[config.mk]
export PLATFORM = ihp-sg13g2
export DESIGN_NAME = bram_burst_ctrl
export DESIGN_NICKNAME = d
export VERILOG_FILES = /design/src/rtl/bram_ctrl_pkg.sv /design/src/rtl/bram_burst_ctrl_rd_skid.sv /design/src/rtl/bram_burst_ctrl.sv
export SDC_FILE = /design/constraint.sdc
export NUM_CORES = 1
export LEC_CHECK = 0
export BUFFER_PORTS_ARGS = -buffer_cell sg13g2_buf_4
export CORE_ASPECT_RATIO = 1.2
export CORE_UTILIZATION = 53
export CTS_CLUSTER_SIZE = 4
export DETAILED_ROUTE_END_ITERATION = 6
export MAX_ROUTING_LAYER = Metal4
export PLACE_DENSITY = 0.88
export SLEW_MARGIN = 20
export SYNTH_ARGS = -nofsm -noshare
export SYNTH_HDL_FRONTEND = slang
export SYNTH_SLANG_ARGS = --single-unit
[constraint.sdc]
create_clock -name clk -period 1.45 [get_ports clk]
set_clock_uncertainty 0.2 [all_clocks]
set_input_delay 0.29 -clock clk [delete_from_list [all_inputs] [get_ports clk]]
set_output_delay 0.29 -clock clk [all_outputs]
set_load 0.01 [all_outputs]
[src/rtl/bram_ctrl_pkg.sv]
// Shared definitions for the block-RAM burst controller and the RAM array it drives.
// Holds the controller state encoding, the data/block geometry and the address-width helper.
package bram_ctrl_pkg;

    localparam int DATA_W      = 16;
    localparam int BLOCK_DEPTH = 256;

    typedef enum logic [1:0] {
        ST_IDLE  = 2'd0,
        ST_WRITE = 2'd1,
        ST_READ  = 2'd2,
        ST_DRAIN = 2'd3
    } state_e;

    // Word-address width of an array of num_blocks blocks of BLOCK_DEPTH words.
    function automatic int calc_addr_w(input int num_blocks);
        return $clog2(BLOCK_DEPTH) + $clog2(num_blocks);
    endfunction

endpackage

[src/rtl/bram_burst_ctrl_rd_skid.sv]
// Two-entry read-data FIFO that absorbs the RAM's one-cycle read latency.
// The head is driven from storage registers; nothing bypasses from push to head.
module bram_rd_skid
    import bram_ctrl_pkg::*;
(
    input  logic              clk,
    input  logic              rst_n,
    input  logic              push,
    input  logic              pop,
    input  logic [DATA_W-1:0] din,
    output logic [DATA_W-1:0] dout,
    output logic [1:0]        count,
    output logic              empty
);

    logic [DATA_W-1:0] mem_r [2];
    logic              wr_ptr_r;
    logic              rd_ptr_r;
    logic [1:0]        count_r;
    logic              pop_ok_s;
    logic              push_ok_s;

    // A full FIFO only takes a push when it is also being popped.
    assign pop_ok_s  = pop && (count_r != 2'd0);
    assign push_ok_s = push && ((count_r != 2'd2) || pop_ok_s);

    // Storage, pointers and occupancy; reset flushes the FIFO.
    always_ff @(posedge clk) begin
        if (!rst_n) begin
            mem_r[0] <= {DATA_W{1'b0}};
            mem_r[1] <= {DATA_W{1'b0}};
            wr_ptr_r <= 1'b0;
            rd_ptr_r <= 1'b0;
            count_r  <= 2'd0;
        end else begin
            if (push_ok_s) begin
                mem_r[wr_ptr_r] <= din;
                wr_ptr_r        <= ~wr_ptr_r;
            end
            if (pop_ok_s) begin
                rd_ptr_r <= ~rd_ptr_r;
            end
            count_r <= count_r + {1'b0, push_ok_s} - {1'b0, pop_ok_s};
        end
    end

    assign dout  = mem_r[rd_ptr_r];
    assign count = count_r;
    assign empty = (count_r == 2'd0);

endmodule

[src/rtl/bram_burst_ctrl.sv]
// Burst initiator for the banked 16-bit block-RAM array: one command at a time,
// streaming write beats in or read beats out under valid/ready flow control.
module bram_burst_ctrl
    import bram_ctrl_pkg::*;
#(
    parameter  int NUM_BLOCKS = 16,
    localparam int ADDR_W     = calc_addr_w(NUM_BLOCKS)
) (
    input  logic              clk,
    input  logic              rst_n,
    input  logic              cmd_valid,
    output logic              cmd_ready,
    input  logic              cmd_write,
    input  logic [ADDR_W-1:0] cmd_addr,
    input  logic [ADDR_W-1:0] cmd_len,
    input  logic [DATA_W-1:0] wr_data,
    input  logic              wr_valid,
    output logic              wr_ready,
    output logic [DATA_W-1:0] rd_data,
    output logic              rd_valid,
    input  logic              rd_ready,
    output logic              busy,
    output logic              done,
    output logic              mem_rd_en,
    output logic [ADDR_W-1:0] mem_rd_addr,
    output logic              mem_wr_en,
    output logic [ADDR_W-1:0] mem_wr_addr,
    output logic [DATA_W-1:0] mem_wdata,
    input  logic [DATA_W-1:0] mem_rdata
);

    localparam logic [ADDR_W-1:0] ADDR_ZERO = {ADDR_W{1'b0}};
    localparam logic [ADDR_W-1:0] ADDR_ONE  = {{(ADDR_W-1){1'b0}}, 1'b1};

    state_e            state_r;
    state_e            state_nxt_s;
    logic [ADDR_W-1:0] addr_r;
    logic [ADDR_W-1:0] addr_nxt_s;
    logic [ADDR_W-1:0] remain_r;
    logic [ADDR_W-1:0] remain_nxt_s;
    logic              inflight_r;
    logic              done_r;
    logic              done_nxt_s;
    logic              issue_s;
    logic              pop_s;
    logic              wr_fire_s;
    logic [1:0]        fifo_cnt_s;
    logic              fifo_empty_s;
    logic [2:0]        occ_s;

    // Occupancy counts the read already in flight and credits a beat leaving this cycle.
    assign pop_s     = ~fifo_empty_s & rd_ready;
    assign occ_s     = {1'b0, fifo_cnt_s} + {2'b00, inflight_r} - {2'b00, pop_s};
    assign issue_s   = (state_r == ST_READ) && (occ_s < 3'd2);
    assign wr_fire_s = (state_r == ST_WRITE) && wr_valid;

    bram_rd_skid u_rd_skid (
        .clk   (clk),
        .rst_n (rst_n),
        .push  (inflight_r),
        .pop   (pop_s),
        .din   (mem_rdata),
        .dout  (rd_data),
        .count (fifo_cnt_s),
        .empty (fifo_empty_s)
    );

    // Next-state, address/count updates and completion pulse.
    always_comb begin
        state_nxt_s  = state_r;
        addr_nxt_s   = addr_r;
        remain_nxt_s = remain_r;
        done_nxt_s   = 1'b0;
        case (state_r)
            ST_IDLE: begin
                if (cmd_valid) begin
                    addr_nxt_s   = cmd_addr;
                    remain_nxt_s = cmd_len;
                    state_nxt_s  = cmd_write ? ST_WRITE : ST_READ;
                end else begin
                    state_nxt_s = ST_IDLE;
                end
            end
            ST_WRITE: begin
                if (wr_fire_s) begin
                    addr_nxt_s   = addr_r + ADDR_ONE;
                    remain_nxt_s = remain_r - ADDR_ONE;
                    if (remain_r == ADDR_ZERO) begin
                        state_nxt_s = ST_IDLE;
                        done_nxt_s  = 1'b1;
                    end else begin
                        state_nxt_s = ST_WRITE;
                    end
                end else begin
                    state_nxt_s = ST_WRITE;
                end
            end
            ST_READ: begin
                if (issue_s) begin
                    addr_nxt_s   = addr_r + ADDR_ONE;
                    remain_nxt_s = remain_r - ADDR_ONE;
                    if (remain_r == ADDR_ZERO) begin
                        state_nxt_s = ST_DRAIN;
                    end else begin
                        state_nxt_s = ST_READ;
                    end
                end else begin
                    state_nxt_s = ST_READ;
                end
            end
            ST_DRAIN: begin
                // Finish as the last beat leaves, so done lands the cycle after it is taken.
                if (!inflight_r && (fifo_cnt_s == {1'b0, pop_s})) begin
                    state_nxt_s = ST_IDLE;
                    done_nxt_s  = 1'b1;
                end else begin
                    state_nxt_s = ST_DRAIN;
                end
            end
            default: begin
                state_nxt_s = ST_IDLE;
            end
        endcase
    end

    // Controller registers; reset abandons any burst and drops in-flight read data.
    always_ff @(posedge clk) begin
        if (!rst_n) begin
            state_r    <= ST_IDLE;
            addr_r     <= ADDR_ZERO;
            remain_r   <= ADDR_ZERO;
            inflight_r <= 1'b0;
            done_r     <= 1'b0;
        end else begin
            state_r    <= state_nxt_s;
            addr_r     <= addr_nxt_s;
            remain_r   <= remain_nxt_s;
            inflight_r <= issue_s;
            done_r     <= done_nxt_s;
        end
    end

    assign cmd_ready   = rst_n & (state_r == ST_IDLE);
    assign wr_ready    = (state_r == ST_WRITE);
    assign busy        = (state_r != ST_IDLE);
    assign done        = done_r;
    assign rd_valid    = ~fifo_empty_s;
    assign mem_rd_en   = issue_s;
    assign mem_rd_addr = addr_r;
    assign mem_wr_en   = wr_fire_s;
    assign mem_wr_addr = addr_r;
    assign mem_wdata   = wr_data;

endmodule

==> reports/summary.txt, run 1 <==
Run status = finished with violations
Failing checks = max-fanout violations, negative setup slack
Top_reg_cell synth = dfrbpq_1
CP Launch Type = flip-flop
DIE WIDTH = 139 µm
CTS root buf = buf_4
Nets = 737
Critical path data required time = 960 ps
IO Port Bufs = 92
Reg2Reg Depth = 7
Arr. time, crit path = 980 ps
Total routed wirelength = 15.9 mm
Simple-Gate Fraction of Synth Area = 0.196
Half-perimeter wire length after placement = 11.2 mm
RSZ-0062 raised after global routing = yes
DRT iter0 DRCs = 248
Post-Route Utilization = 0.798
Num ports = 125
Setup CP Type = flip-flop to output pin
Gp weighted congestion = 0.659
Die Span Y = 160 µm
CTS max path bufs = 2
WL/cell = 23.1 µm
R2R Setup Slk = 20 ps
Sequential Area = 3190 µm²
Compound-Gate Fraction of Synth Area = 0.145
DRC = 0
Grt ovf = 0
Multi-input gate area = 3110 µm²
Drt first pass iters = 4
Setup TNS = -22.9 ps
CP Launch Point = u_rd_skid.count[0]
Hold crit path type = input pin to flip-flop
Final Hold Fails = 0
Final min period = 1470 ps
CTS tree = done
GRT Util Overall = 0.131
Reg2reg start = state_r[0]
Clock tree sinks = 65
Critical path endpoint category = output pin
Count leader, synth = dfrbpq_1
Initial core utilization = 0.552
Slew at the pin closest to its max-slew limit = 282 ps
Share of layout cells above drive strength 1 = 0.237
CP endpoint = mem_rd_en
Fillers = 473
Max FO, Critical Path = 3
Vias post-DR = 3785
Synth top cells by count = 65 x dfrbpq_1, 49 x o21ai_1, 39 x a21oi_1, 38 x buf_1, 36 x mux2_1
Synth cell types = 35
Worst reg2reg endpoint = remain_r[2]
Fmax = 0.679 GHz
CTS buffer count = 17
Post-synthesis cell count = 452
Synth top area cells = dfrbpq_1 46%, mux2_1 9.4%, o21ai_1 6.4%
Final cycle utilization of the critical path = 1.02
Area share of the largest cell type after synthesis = 0.460
Post-synthesis mux area share = 0.0944
Final Setup Violations = 1
Synth area leader = dfrbpq_1
Post-synth design cell area = 6920 µm²
Max Cap Viol = 0
Tot Pwr = 5890 µW
Yosys reg bits = 65
Die area = 22300 µm²
Slew Viols, Final = 0
First-pass GRT wire length = 24.3 mm
Tapcells = 0
Clk slew on worst S/H paths = 30 ps
Rows = 32
Vias per cell = 5.50
Ant diodes = 0
Xor/xnor cell area share of the yosys netlist = 0.00839
Final Worst Setup Slack = -22.9 ps
Sequential share of the synthesized area = 0.460
Number of global-route vias before repair = 3761
Largest net degree at the start of global routing = 17
Peak supply drop = 10.1 mV
ANT nets after route = 0
Max-fanout violation count = 1
Power density cells = 589 nW/µm²
Syn avg cell area = 15.3 µm²
Core Area = 12500 µm²
LEAKAGE = 0.257 µW
Worst skew pair latency = 330 ps
Slew Limit Headroom = 0.887
Largest family of logic cells by synthesized area = simple AND/OR/NAND/NOR gates
CTS H-tree depth = 4
Yosys warning total = 1
Initial antenna violation count = 0
Layout area overhead = 44.6%
sequential cells by signal (all words and copies together) (netlist names), named ones only:
name and count:
u_rd_skid.mem_r 32, state_r 2, u_rd_skid.rd_ptr_r 1, u_rd_skid.wr_ptr_r 1, remain_r 12, u_rd_skid.count 2
inflight_r 1, done 1, mem_rd_addr 12
how the worst min path moves through the flow:
stage / from / cells after the start / end
2_1_floorplan: u_rd_skid.mem_r[0][0] / 2 / u_rd_skid.mem_r[0][0]
3_3_place_gp: u_rd_skid.mem_r[0][8] / 2 / u_rd_skid.mem_r[0][8]
3_5_place_dp: u_rd_skid.mem_r[0][9] / 2 / u_rd_skid.mem_r[0][9]
4_1_cts: cmd_write / 4 / state_r[1]
5_1_grt: cmd_write / 4 / state_r[1]
6_report: cmd_write / 4 / state_r[1]
per-layer routing:
layer   wire length [µm]  up-vias  global-route usage  part of all wire
Metal1                 -     1933                   -                 -
Metal4               635        0             0.00124             0.040
Metal3              6140      127               0.129              0.39
Metal5                 0        -                   -                 0
Metal2              9150     1725               0.263              0.57
report_power, final:
part | switching, µW | internal (µW)
registers | 115 | 2700
clock network | 552 | 861
logic | 772 | 890
layout make-up:
class                      count  area share
timing repair buffer         197       0.260
clock buffer                  17      0.0392
tie                           65      0.0471
sequential                    65       0.319
inverter                      29      0.0158
clock inverter                15     0.00816
multi-input combinational    300       0.311
layout by cell type, fill, tap and decap left out, drive strengths merged, types with 3 or more instances in the layout:
| cell type | synthesis | routed |
|---|---|---|
| tiehi | 1 | 65 |
| a221oi | 3 | 3 |
| dlygate4sd3 | 0 | 17 |
| a22oi | 10 | 10 |
| o21ai | 49 | 49 |
| mux2 | 36 | 36 |
| or2 | 15 | 15 |
| nand2 | 34 | 34 |
| and2 | 31 | 31 |
| dfrbpq | 65 | 65 |
| nor2b | 6 | 6 |
| or4 | 3 | 3 |
| nor2 | 35 | 35 |
| nand2b | 9 | 9 |
| nand3 | 4 | 4 |
| buf | 57 | 197 |
| a21oi | 41 | 41 |
| inv | 29 | 44 |
| nor3 | 10 | 10 |
critical path, stage by stage (launching register included):
cell,delay (ps)
dfrbpq_2,190
o21ai_1,130
buf_1,120
a21o_1,140
buf_8,80
what timing repair did:
item / in CTS / in global routing
setup endpoints to repair: 19 / 66
hold buffers: 17 / 0
hold endpoints to repair: 33 / 0
pin swaps: 5 / 21
cloned: 0 / 0
resized for setup: 17 / 26
setup buffers: 10 / 20
stage by stage:
step / hold WS, ps / setup WS [ps] / area, µm² / cells
4_1_cts: 14.6 / -8.26 / 9700 / 668
3_3_place_gp: 71.1 / 16.4 / 8800 / 609
3_5_place_dp: 77.5 / -31.7 / 8800 / 609
6_report: 28.6 / -22.9 / 10000 / 688
5_1_grt: 28.8 / -101 / 10000 / 688
2_1_floorplan: 62.3 / 104 / 7380 / 516
logic make-up (layout without fill, tap and decap cells):
family,count (synthesis),after routing
AO/OA/AOI/OAI,105,105
XOR/XNOR,4,4
buffers and inverters,86,258
flip-flops,65,65
multiplexers,36,36
other,1,65
AND/OR/NAND/NOR,155,155
No activity file was read; power rests on OpenSTA's default activity.
==> inputs of run 2 (changes only) <==
SKIP_CTS_REPAIR_TIMING = 1   (was not set)
==> run 2 against run 1 <==
  * The flow still finishes with violations (max-fanout violations, negative setup slack)
  * Via count decreased by 1.9%
  * Flip-flop and latch count unchanged
  * Clock power about the same
  * Global-route usage decreased by 0.57 points
  * Cell area decreased by 1.9%
  * Utilization decreased by 1.5 points
  * Die area unchanged
  * Worst hold slack about the same
  * Non-clock buffer count decreased by 11
  * Cell count decreased by 1.6%
  * Combinational power decreased by 8%
  * Count of clock-buffer cells in the layout unchanged
  * Highest routed layer unchanged
==> reports/summary.txt, run 2 (same netlist as run 1, synthesis figures left out) <==
Run status = finished with violations
Failing checks = max-fanout violations, negative setup slack
WL/cell = 22.7 µm (-1.7%)
IO Port Bufs = 92 (unchanged)
Worst reg2reg endpoint = u_rd_skid.mem_r[0][11]
Worst skew pair latency = 330 ps (about the same)
Share of layout cells above drive strength 1 = 0.227 (-0.00944)
Sequential Area = 3190 µm² (unchanged)
Slew at the pin closest to its max-slew limit = 272 ps (-10.6 ps)
Tot Pwr = 5760 µW (-2.2%)
Most frequent cells in the layout = 97 x buf_4, 65 x tiehi, 60 x dfrbpq_1
Vias per cell = 5.48 (-0.34%)
Final min period = 1510 ps (+38.1 ps)
CP Launch Type = flip-flop
Layout area overhead = 41.8%
Psw = 1400 µW (-2.7%)
Setup CP Type = flip-flop to output pin
DIE WIDTH = 139 µm (unchanged)
Grt ovf = 0 (unchanged)
Initial antenna violation count = 0 (unchanged)
Gp weighted congestion = 0.659 (unchanged)
Power density cells = 587 nW/µm² (-0.32%)
Largest net degree at the start of global routing = 17 (unchanged)
LEAKAGE = 0.263 µW (+2.3%)
Initial core utilization = 0.552 (unchanged)
Peak supply drop = 8.78 mV (-13%)
CTS max path bufs = 2 (unchanged)
Die Span Y = 160 µm (unchanged)
R2R Setup Slk = 50 ps (+30 ps)
Vias post-DR = 3712 (-1.9%)
Critical path endpoint category = output pin
Max-fanout violation count = 1 (unchanged)
Tapcells = 0 (unchanged)
Slew Limit Headroom = 0.892 (+0.00424)
Total routed wirelength = 15.4 mm (-3.3%)
Core Area = 12500 µm² (unchanged)
Ant diodes = 0 (unchanged)
Fillers = 490 (+3.6%)
CP endpoint = mem_rd_en
CTS buffer count = 17 (unchanged)
CP Launch Point = state_r[0]
Number of global-route vias before repair = 3632 (-3.4%)
DRT iter0 DRCs = 295 (+19%)
Clk slew on worst S/H paths = 30 ps (about the same)
Combinational power share = 0.265 (-0.017)
Drt first pass iters = 4 (unchanged)
Max FO, Critical Path = 5 (+2)
DRC = 0 (unchanged)
Reg2Reg Depth = 7 (unchanged)
Commonest non-fill, non-tap cell in the layout = buf_4
Hold crit path type = input pin to flip-flop
GRT Util Overall = 0.125 (-0.00568)
Fmax = 0.662 GHz (-2.5%)
Slew Viols, Final = 0 (unchanged)
Clock tree sinks = 65 (unchanged)
Num ports = 125 (unchanged)
Half-perimeter wire length after placement = 11.2 mm (unchanged)
Reg2reg start = u_rd_skid.count[1]
Finished Layout Cells = 677 (-1.6%)
CTS H-tree depth = 4 (unchanged)
RSZ-0062 raised after global routing = yes
ANT nets after route = 0 (unchanged)
Final cycle utilization of the critical path = 1.04 (+0.0263)
Final Worst Setup Slack = -61.0 ps (-38.1 ps)
Critical path data required time = 960 ps (about the same)
Max Cap Viol = 0 (unchanged)
Dpl cells = 609 (unchanged)
Final Hold Fails = 0 (unchanged)
Top reg by flops = u_rd_skid.mem_r
Arr. time, crit path = 1020 ps (+40 ps)
Sequential power share = 0.489 (+0.011)
First-pass GRT wire length = 23.2 mm (-4.5%)
Internal power = 4360 µW (-2.1%)
CTS root buf = buf_4
Number of flip-flops in the largest register = 32 (unchanged)
Rows = 32 (unchanged)
Nets = 726 (-1.5%)
Multi-input gate area = 3100 µm² (-0.29%)
Clk pwr share = 0.245 (+0.005)
Die area = 22300 µm² (unchanged)
Final Setup Violations = 1 (unchanged)
Switch share = 0.243 (-0.00125)
Hold Path Depth = 4 (unchanged)
CTS tree = done
[run 2: changes by cell type in the layout (fill, tap and decap cells not counted), sizes merged]
cell / previous run / this run
buf: 197 / 186
[run 2: through the flow]
| stage | util | TNS [ps] | cell area (µm²) | hold slack [ps] | setup WS [ps] |
|---|---|---|---|---|---|
| final | 0.783 | -61.0 | 9810 | 28.5 | -61.0 |
| after global routing | 0.783 | -433 | 9810 | 8.78 | -124 |
| after CTS | 0.740 | -1720 | 9280 | -78.9 | -141 |
| after detailed placement | 0.702 | -64.2 | 8800 | 77.5 | -31.7 |
| after global placement | 0.702 | 0 | 8800 | 71.1 | 16.4 |
| after floorplan | - | 0 | 7380 | 62.3 | 104 |
[run 2: routing by layer]
| metal | wire, µm | global-route usage | up-vias |
|---|---|---|---|
| Metal5 | 0 | - | - |
| Metal2 | 8880 | 0.250 | 1667 |
| Metal1 | - | - | 1912 |
| Metal4 | 595 | 0.000413 | 0 |
| Metal3 | 5920 | 0.125 | 133 |
[run 2: how the worst min path moves through the flow]
stage	from	end	slack (ps)
4_1_cts	mem_rdata[9]	u_rd_skid.mem_r[0][9]	-80
3_3_place_gp	u_rd_skid.mem_r[0][8]	u_rd_skid.mem_r[0][8]	70
3_5_place_dp	u_rd_skid.mem_r[0][9]	u_rd_skid.mem_r[0][9]	80
5_1_grt	cmd_len[3]	remain_r[3]	9
6_report	cmd_write	state_r[1]	30
2_1_floorplan	u_rd_skid.mem_r[0][0]	u_rd_skid.mem_r[0][0]	60
[run 2: area by class of cell]
cell class	count	area share
Multi-Input combinational cell	300	0.316
Clock inverter	15	0.00832
Tie cell	65	0.0481
Timing Repair Buffer	186	0.246
Inverter	29	0.0166
Clock buffer	17	0.0399
Sequential cell	65	0.325
[run 2: power groups by stage]
| stage | sequential, µW | clock, µW | combinational, µW |
|---|---|---|---|
| after floorplan | 2830 | 0 | 843 |
| after global placement | 2830 | 0 | 1350 |
| after detailed placement | 2840 | 0 | 1400 |
| after CTS | 2810 | 1430 | 1410 |
| after global routing | 2840 | 1530 | 1660 |
| final | 2820 | 1410 | 1530 |
[run 2: worst max-delay path, cell delays in order (launching register included)]
cell	delay (ps)
dfrbpq_2	210
nand2b_1	150
nor3_2	120
a21o_1	110
buf_4	100
==> inputs of run 3 (changes only) <==
CORE_UTILIZATION = 57   (was 53)
PLACE_DENSITY = 0.93   (was 0.88)
clock period = 1.9 ns   (was 1.45 ns; I/O delays follow)
==> run 3 against run 2 <==
  * The run ends with max-fanout violations unresolved
  * Worst setup slack gained 170 ps
  * Routed wire length is 6.2% lower
  * Sequential share of layout area grew 2.9 points
  * Critical path depth down 1
  * Cell count down 7.8%
  * Flip-flop and latch count did not move
==> reports/summary.txt, run 3 (same netlist as run 1, synthesis figures left out) <==
CTS max path bufs = 2 (unchanged)
Core Area = 11800 µm² (-6.3%)
Half-perimeter wire length after placement = 11.2 mm (+0.26%)
Multi-input gate area = 3070 µm² (-0.88%)
DIE WIDTH = 136 µm (-2.7%)
Arr. time, crit path = 1210 ps (+190 ps)
Metal4 Wirelength = 529 µm (-11%)
Commonest non-fill, non-tap cell in the layout = buf_4
Clk pwr share = 0.254 (+0.009)
Vias post-DR = 3463 (-6.7%)
Critical path data required time = 1320 ps (+360 ps)
Largest net degree at the start of global routing = 17 (unchanged)
Psw = 998 µW (-29%)
Fillers = 499 (+1.8%)
Top reg by flops = u_rd_skid.mem_r
Sequential power share = 0.520 (+0.031)
Hold crit path type = input pin to flip-flop
Worst skew pair latency = 330 ps (about the same)
Share of layout cells above drive strength 1 = 0.192 (-0.0352)
Clock tree sinks = 65 (unchanged)
Switch share = 0.239 (-0.00403)
Hold path startpoint = mem_rdata[9]
Number of global-route vias before repair = 3332 (-8.3%)
DRT iter0 DRCs = 247 (-16%)
Gp weighted congestion = 0.698 (+5.8%)
Max Cap Viol = 0 (unchanged)
R2R Setup Slk = 320 ps (+270 ps)
Grt ovf = 0 (unchanged)
CTS H-tree depth = 4 (unchanged)
Setup TNS = 0 ps (+61.0 ps)
Total routed wirelength = 14.4 mm (-6.2%)
DR WL Metal3 = 5.63 mm (-4.8%)
CTS tree = done
Slew Viols, Final = 0 (unchanged)
Metal2 WL = 8.27 mm (-6.9%)
Fmax = 0.560 GHz
Layout area overhead = 30.0%
Final cycle utilization of the critical path = 0.941
Most frequent cells in the layout = 93 x buf_4, 65 x tiehi, 64 x dfrbpq_1
Final Setup Violations = 0 (-1)
IO Port Bufs = 92 (unchanged)
Biggest cell delay along the critical path = 290 ps (+80 ps)
Internal power = 3180 µW (-27%)
Number of flip-flops in the largest register = 32 (unchanged)
Nets = 673 (-7.3%)
Final min period = 1790 ps
Rows = 31 (-3.1%)
ANT nets after route = 0 (unchanged)
Clk slew on worst S/H paths = 30 ps (about the same)
Max FO, Critical Path = 8 (+3)
Combinational power share = 0.226 (-0.039)
Hold_ws = 30.9 ps (+2.40 ps)
Die Span Y = 156 µm (-2.8%)
CP Launch Type = flip-flop
Critical path endpoint category = output pin
Final Hold Fails = 0 (unchanged)
CP Cell Sequence = buf_1 -> mux2_1 -> buf_4
Max-fanout violation count = 1 (unchanged)
Vias per cell = 5.55 (+1.2%)
Num ports = 125 (unchanged)
Hold endpoint = u_rd_skid.mem_r[0][9]
First-pass GRT wire length = 22.8 mm (-1.9%)
WL/cell = 23.1 µm (+1.7%)
CTS buffer count = 17 (unchanged)
Initial antenna violation count = 0 (unchanged)
Power density cells = 465 nW/µm² (-21%)
Worst reg2reg endpoint = mem_rd_addr[4]
LEAKAGE = 0.242 µW (-7.8%)
Run status = finished with violations
Setup CP Type = flip-flop to output pin
CTS root buf = buf_4
Reg2Reg Depth = 7 (unchanged)
Tapcells = 0 (unchanged)
Die area = 21100 µm² (-5.4%)
Initial core utilization = 0.589 (+0.0369)
Slew at the pin closest to its max-slew limit = 302 ps (+30.6 ps)
Failing checks = max-fanout violations
Reg2reg start = u_rd_skid.count[0]
Hold Path Depth = 3 (-1)
Slew Limit Headroom = 0.879 (-0.0122)
RSZ-0062 raised after global routing = no
GRT Util Overall = 0.133 (+0.00794)
Drt first pass iters = 4 (unchanged)
Sequential Area = 3190 µm² (-0.23%)
Peak supply drop = 7.83 mV (-11%)
Final Cell Area = 9000 µm² (-8.3%)
Ant diodes = 0 (unchanged)
Slowest-stage cell, CP = dfrbpq_1
Pre-CTS setup slack = 147 ps (+179 ps)
Final Worst Setup Slack = 113 ps (+174 ps)
Post-DP Area = 8520 µm² (-3.2%)
DRC = 0 (unchanged)
[run 3: cell count changes in the layout (fill, tap and decap cells not counted), moves of 4 or more]
cell	delta
dfrbpq_2	-4
buf_1	-13
buf_8	-12
buf_2	-7
buf_4	-4
dlygate4sd3_1	-17
dfrbpq_1	+4
[run 3: how the worst max path moves through the flow]
stage | start | to | slack (ps) | cells after the start
6_report | flip-flop | rd_data[13] | 110 | 3
4_1_cts | state_r[1] | mem_rd_en | 80 | 5
2_1_floorplan | rst_n | cmd_ready | 380 | 5
3_5_place_dp | rd_ready | mem_rd_addr[5] | 150 | 8
5_1_grt | flip-flop | rd_data[13] | 30 | 3
3_3_place_gp | rd_ready | mem_rd_addr[5] | 230 | 8
[run 3: routing by layer]
layer | vias up | part of all wire | GRT usage
Metal5 | - | 0 | -
Metal1 | 1804 | - | -
Metal3 | 101 | 0.39 | 0.127
Metal2 | 1558 | 0.57 | 0.274
Metal4 | 0 | 0.037 | 0
[run 3: power groups by stage]
stage          Combinational (µW)  Clock [µW]  Sequential [µW]
3_3_place_gp                  907           0             2180
5_1_grt                      1040        1150             2190
4_1_cts                       944        1080             2170
3_5_place_dp                  938           0             2190
2_1_floorplan                 643           0             2160
6_report                      947        1060             2170
[run 3: area by class of cell]
class / count / area share
clock buffer: 17 / 0.0436
clock inverter: 15 / 0.00907
inverter: 29 / 0.0175
multi-input combinational: 300 / 0.341
sequential: 65 / 0.354
tie: 65 / 0.0524
timing repair buffer: 133 / 0.182
[run 3: critical path: cells and delay by family (launching register included)]
kind,cells,cell delay (ps)
buffers and inverters,2,360
multiplexers,1,230
flip-flops,1,290
[run 3: metrics by stage]
stage | power (µW) | util | cells
after detailed placement | 3130 | 0.725 | 592
after CTS | 4200 | 0.765 | 624
after floorplan | 2800 | - | 516
after global routing | 4380 | 0.765 | 624
after global placement | 3090 | 0.725 | 592
final | 4180 | 0.765 | 624
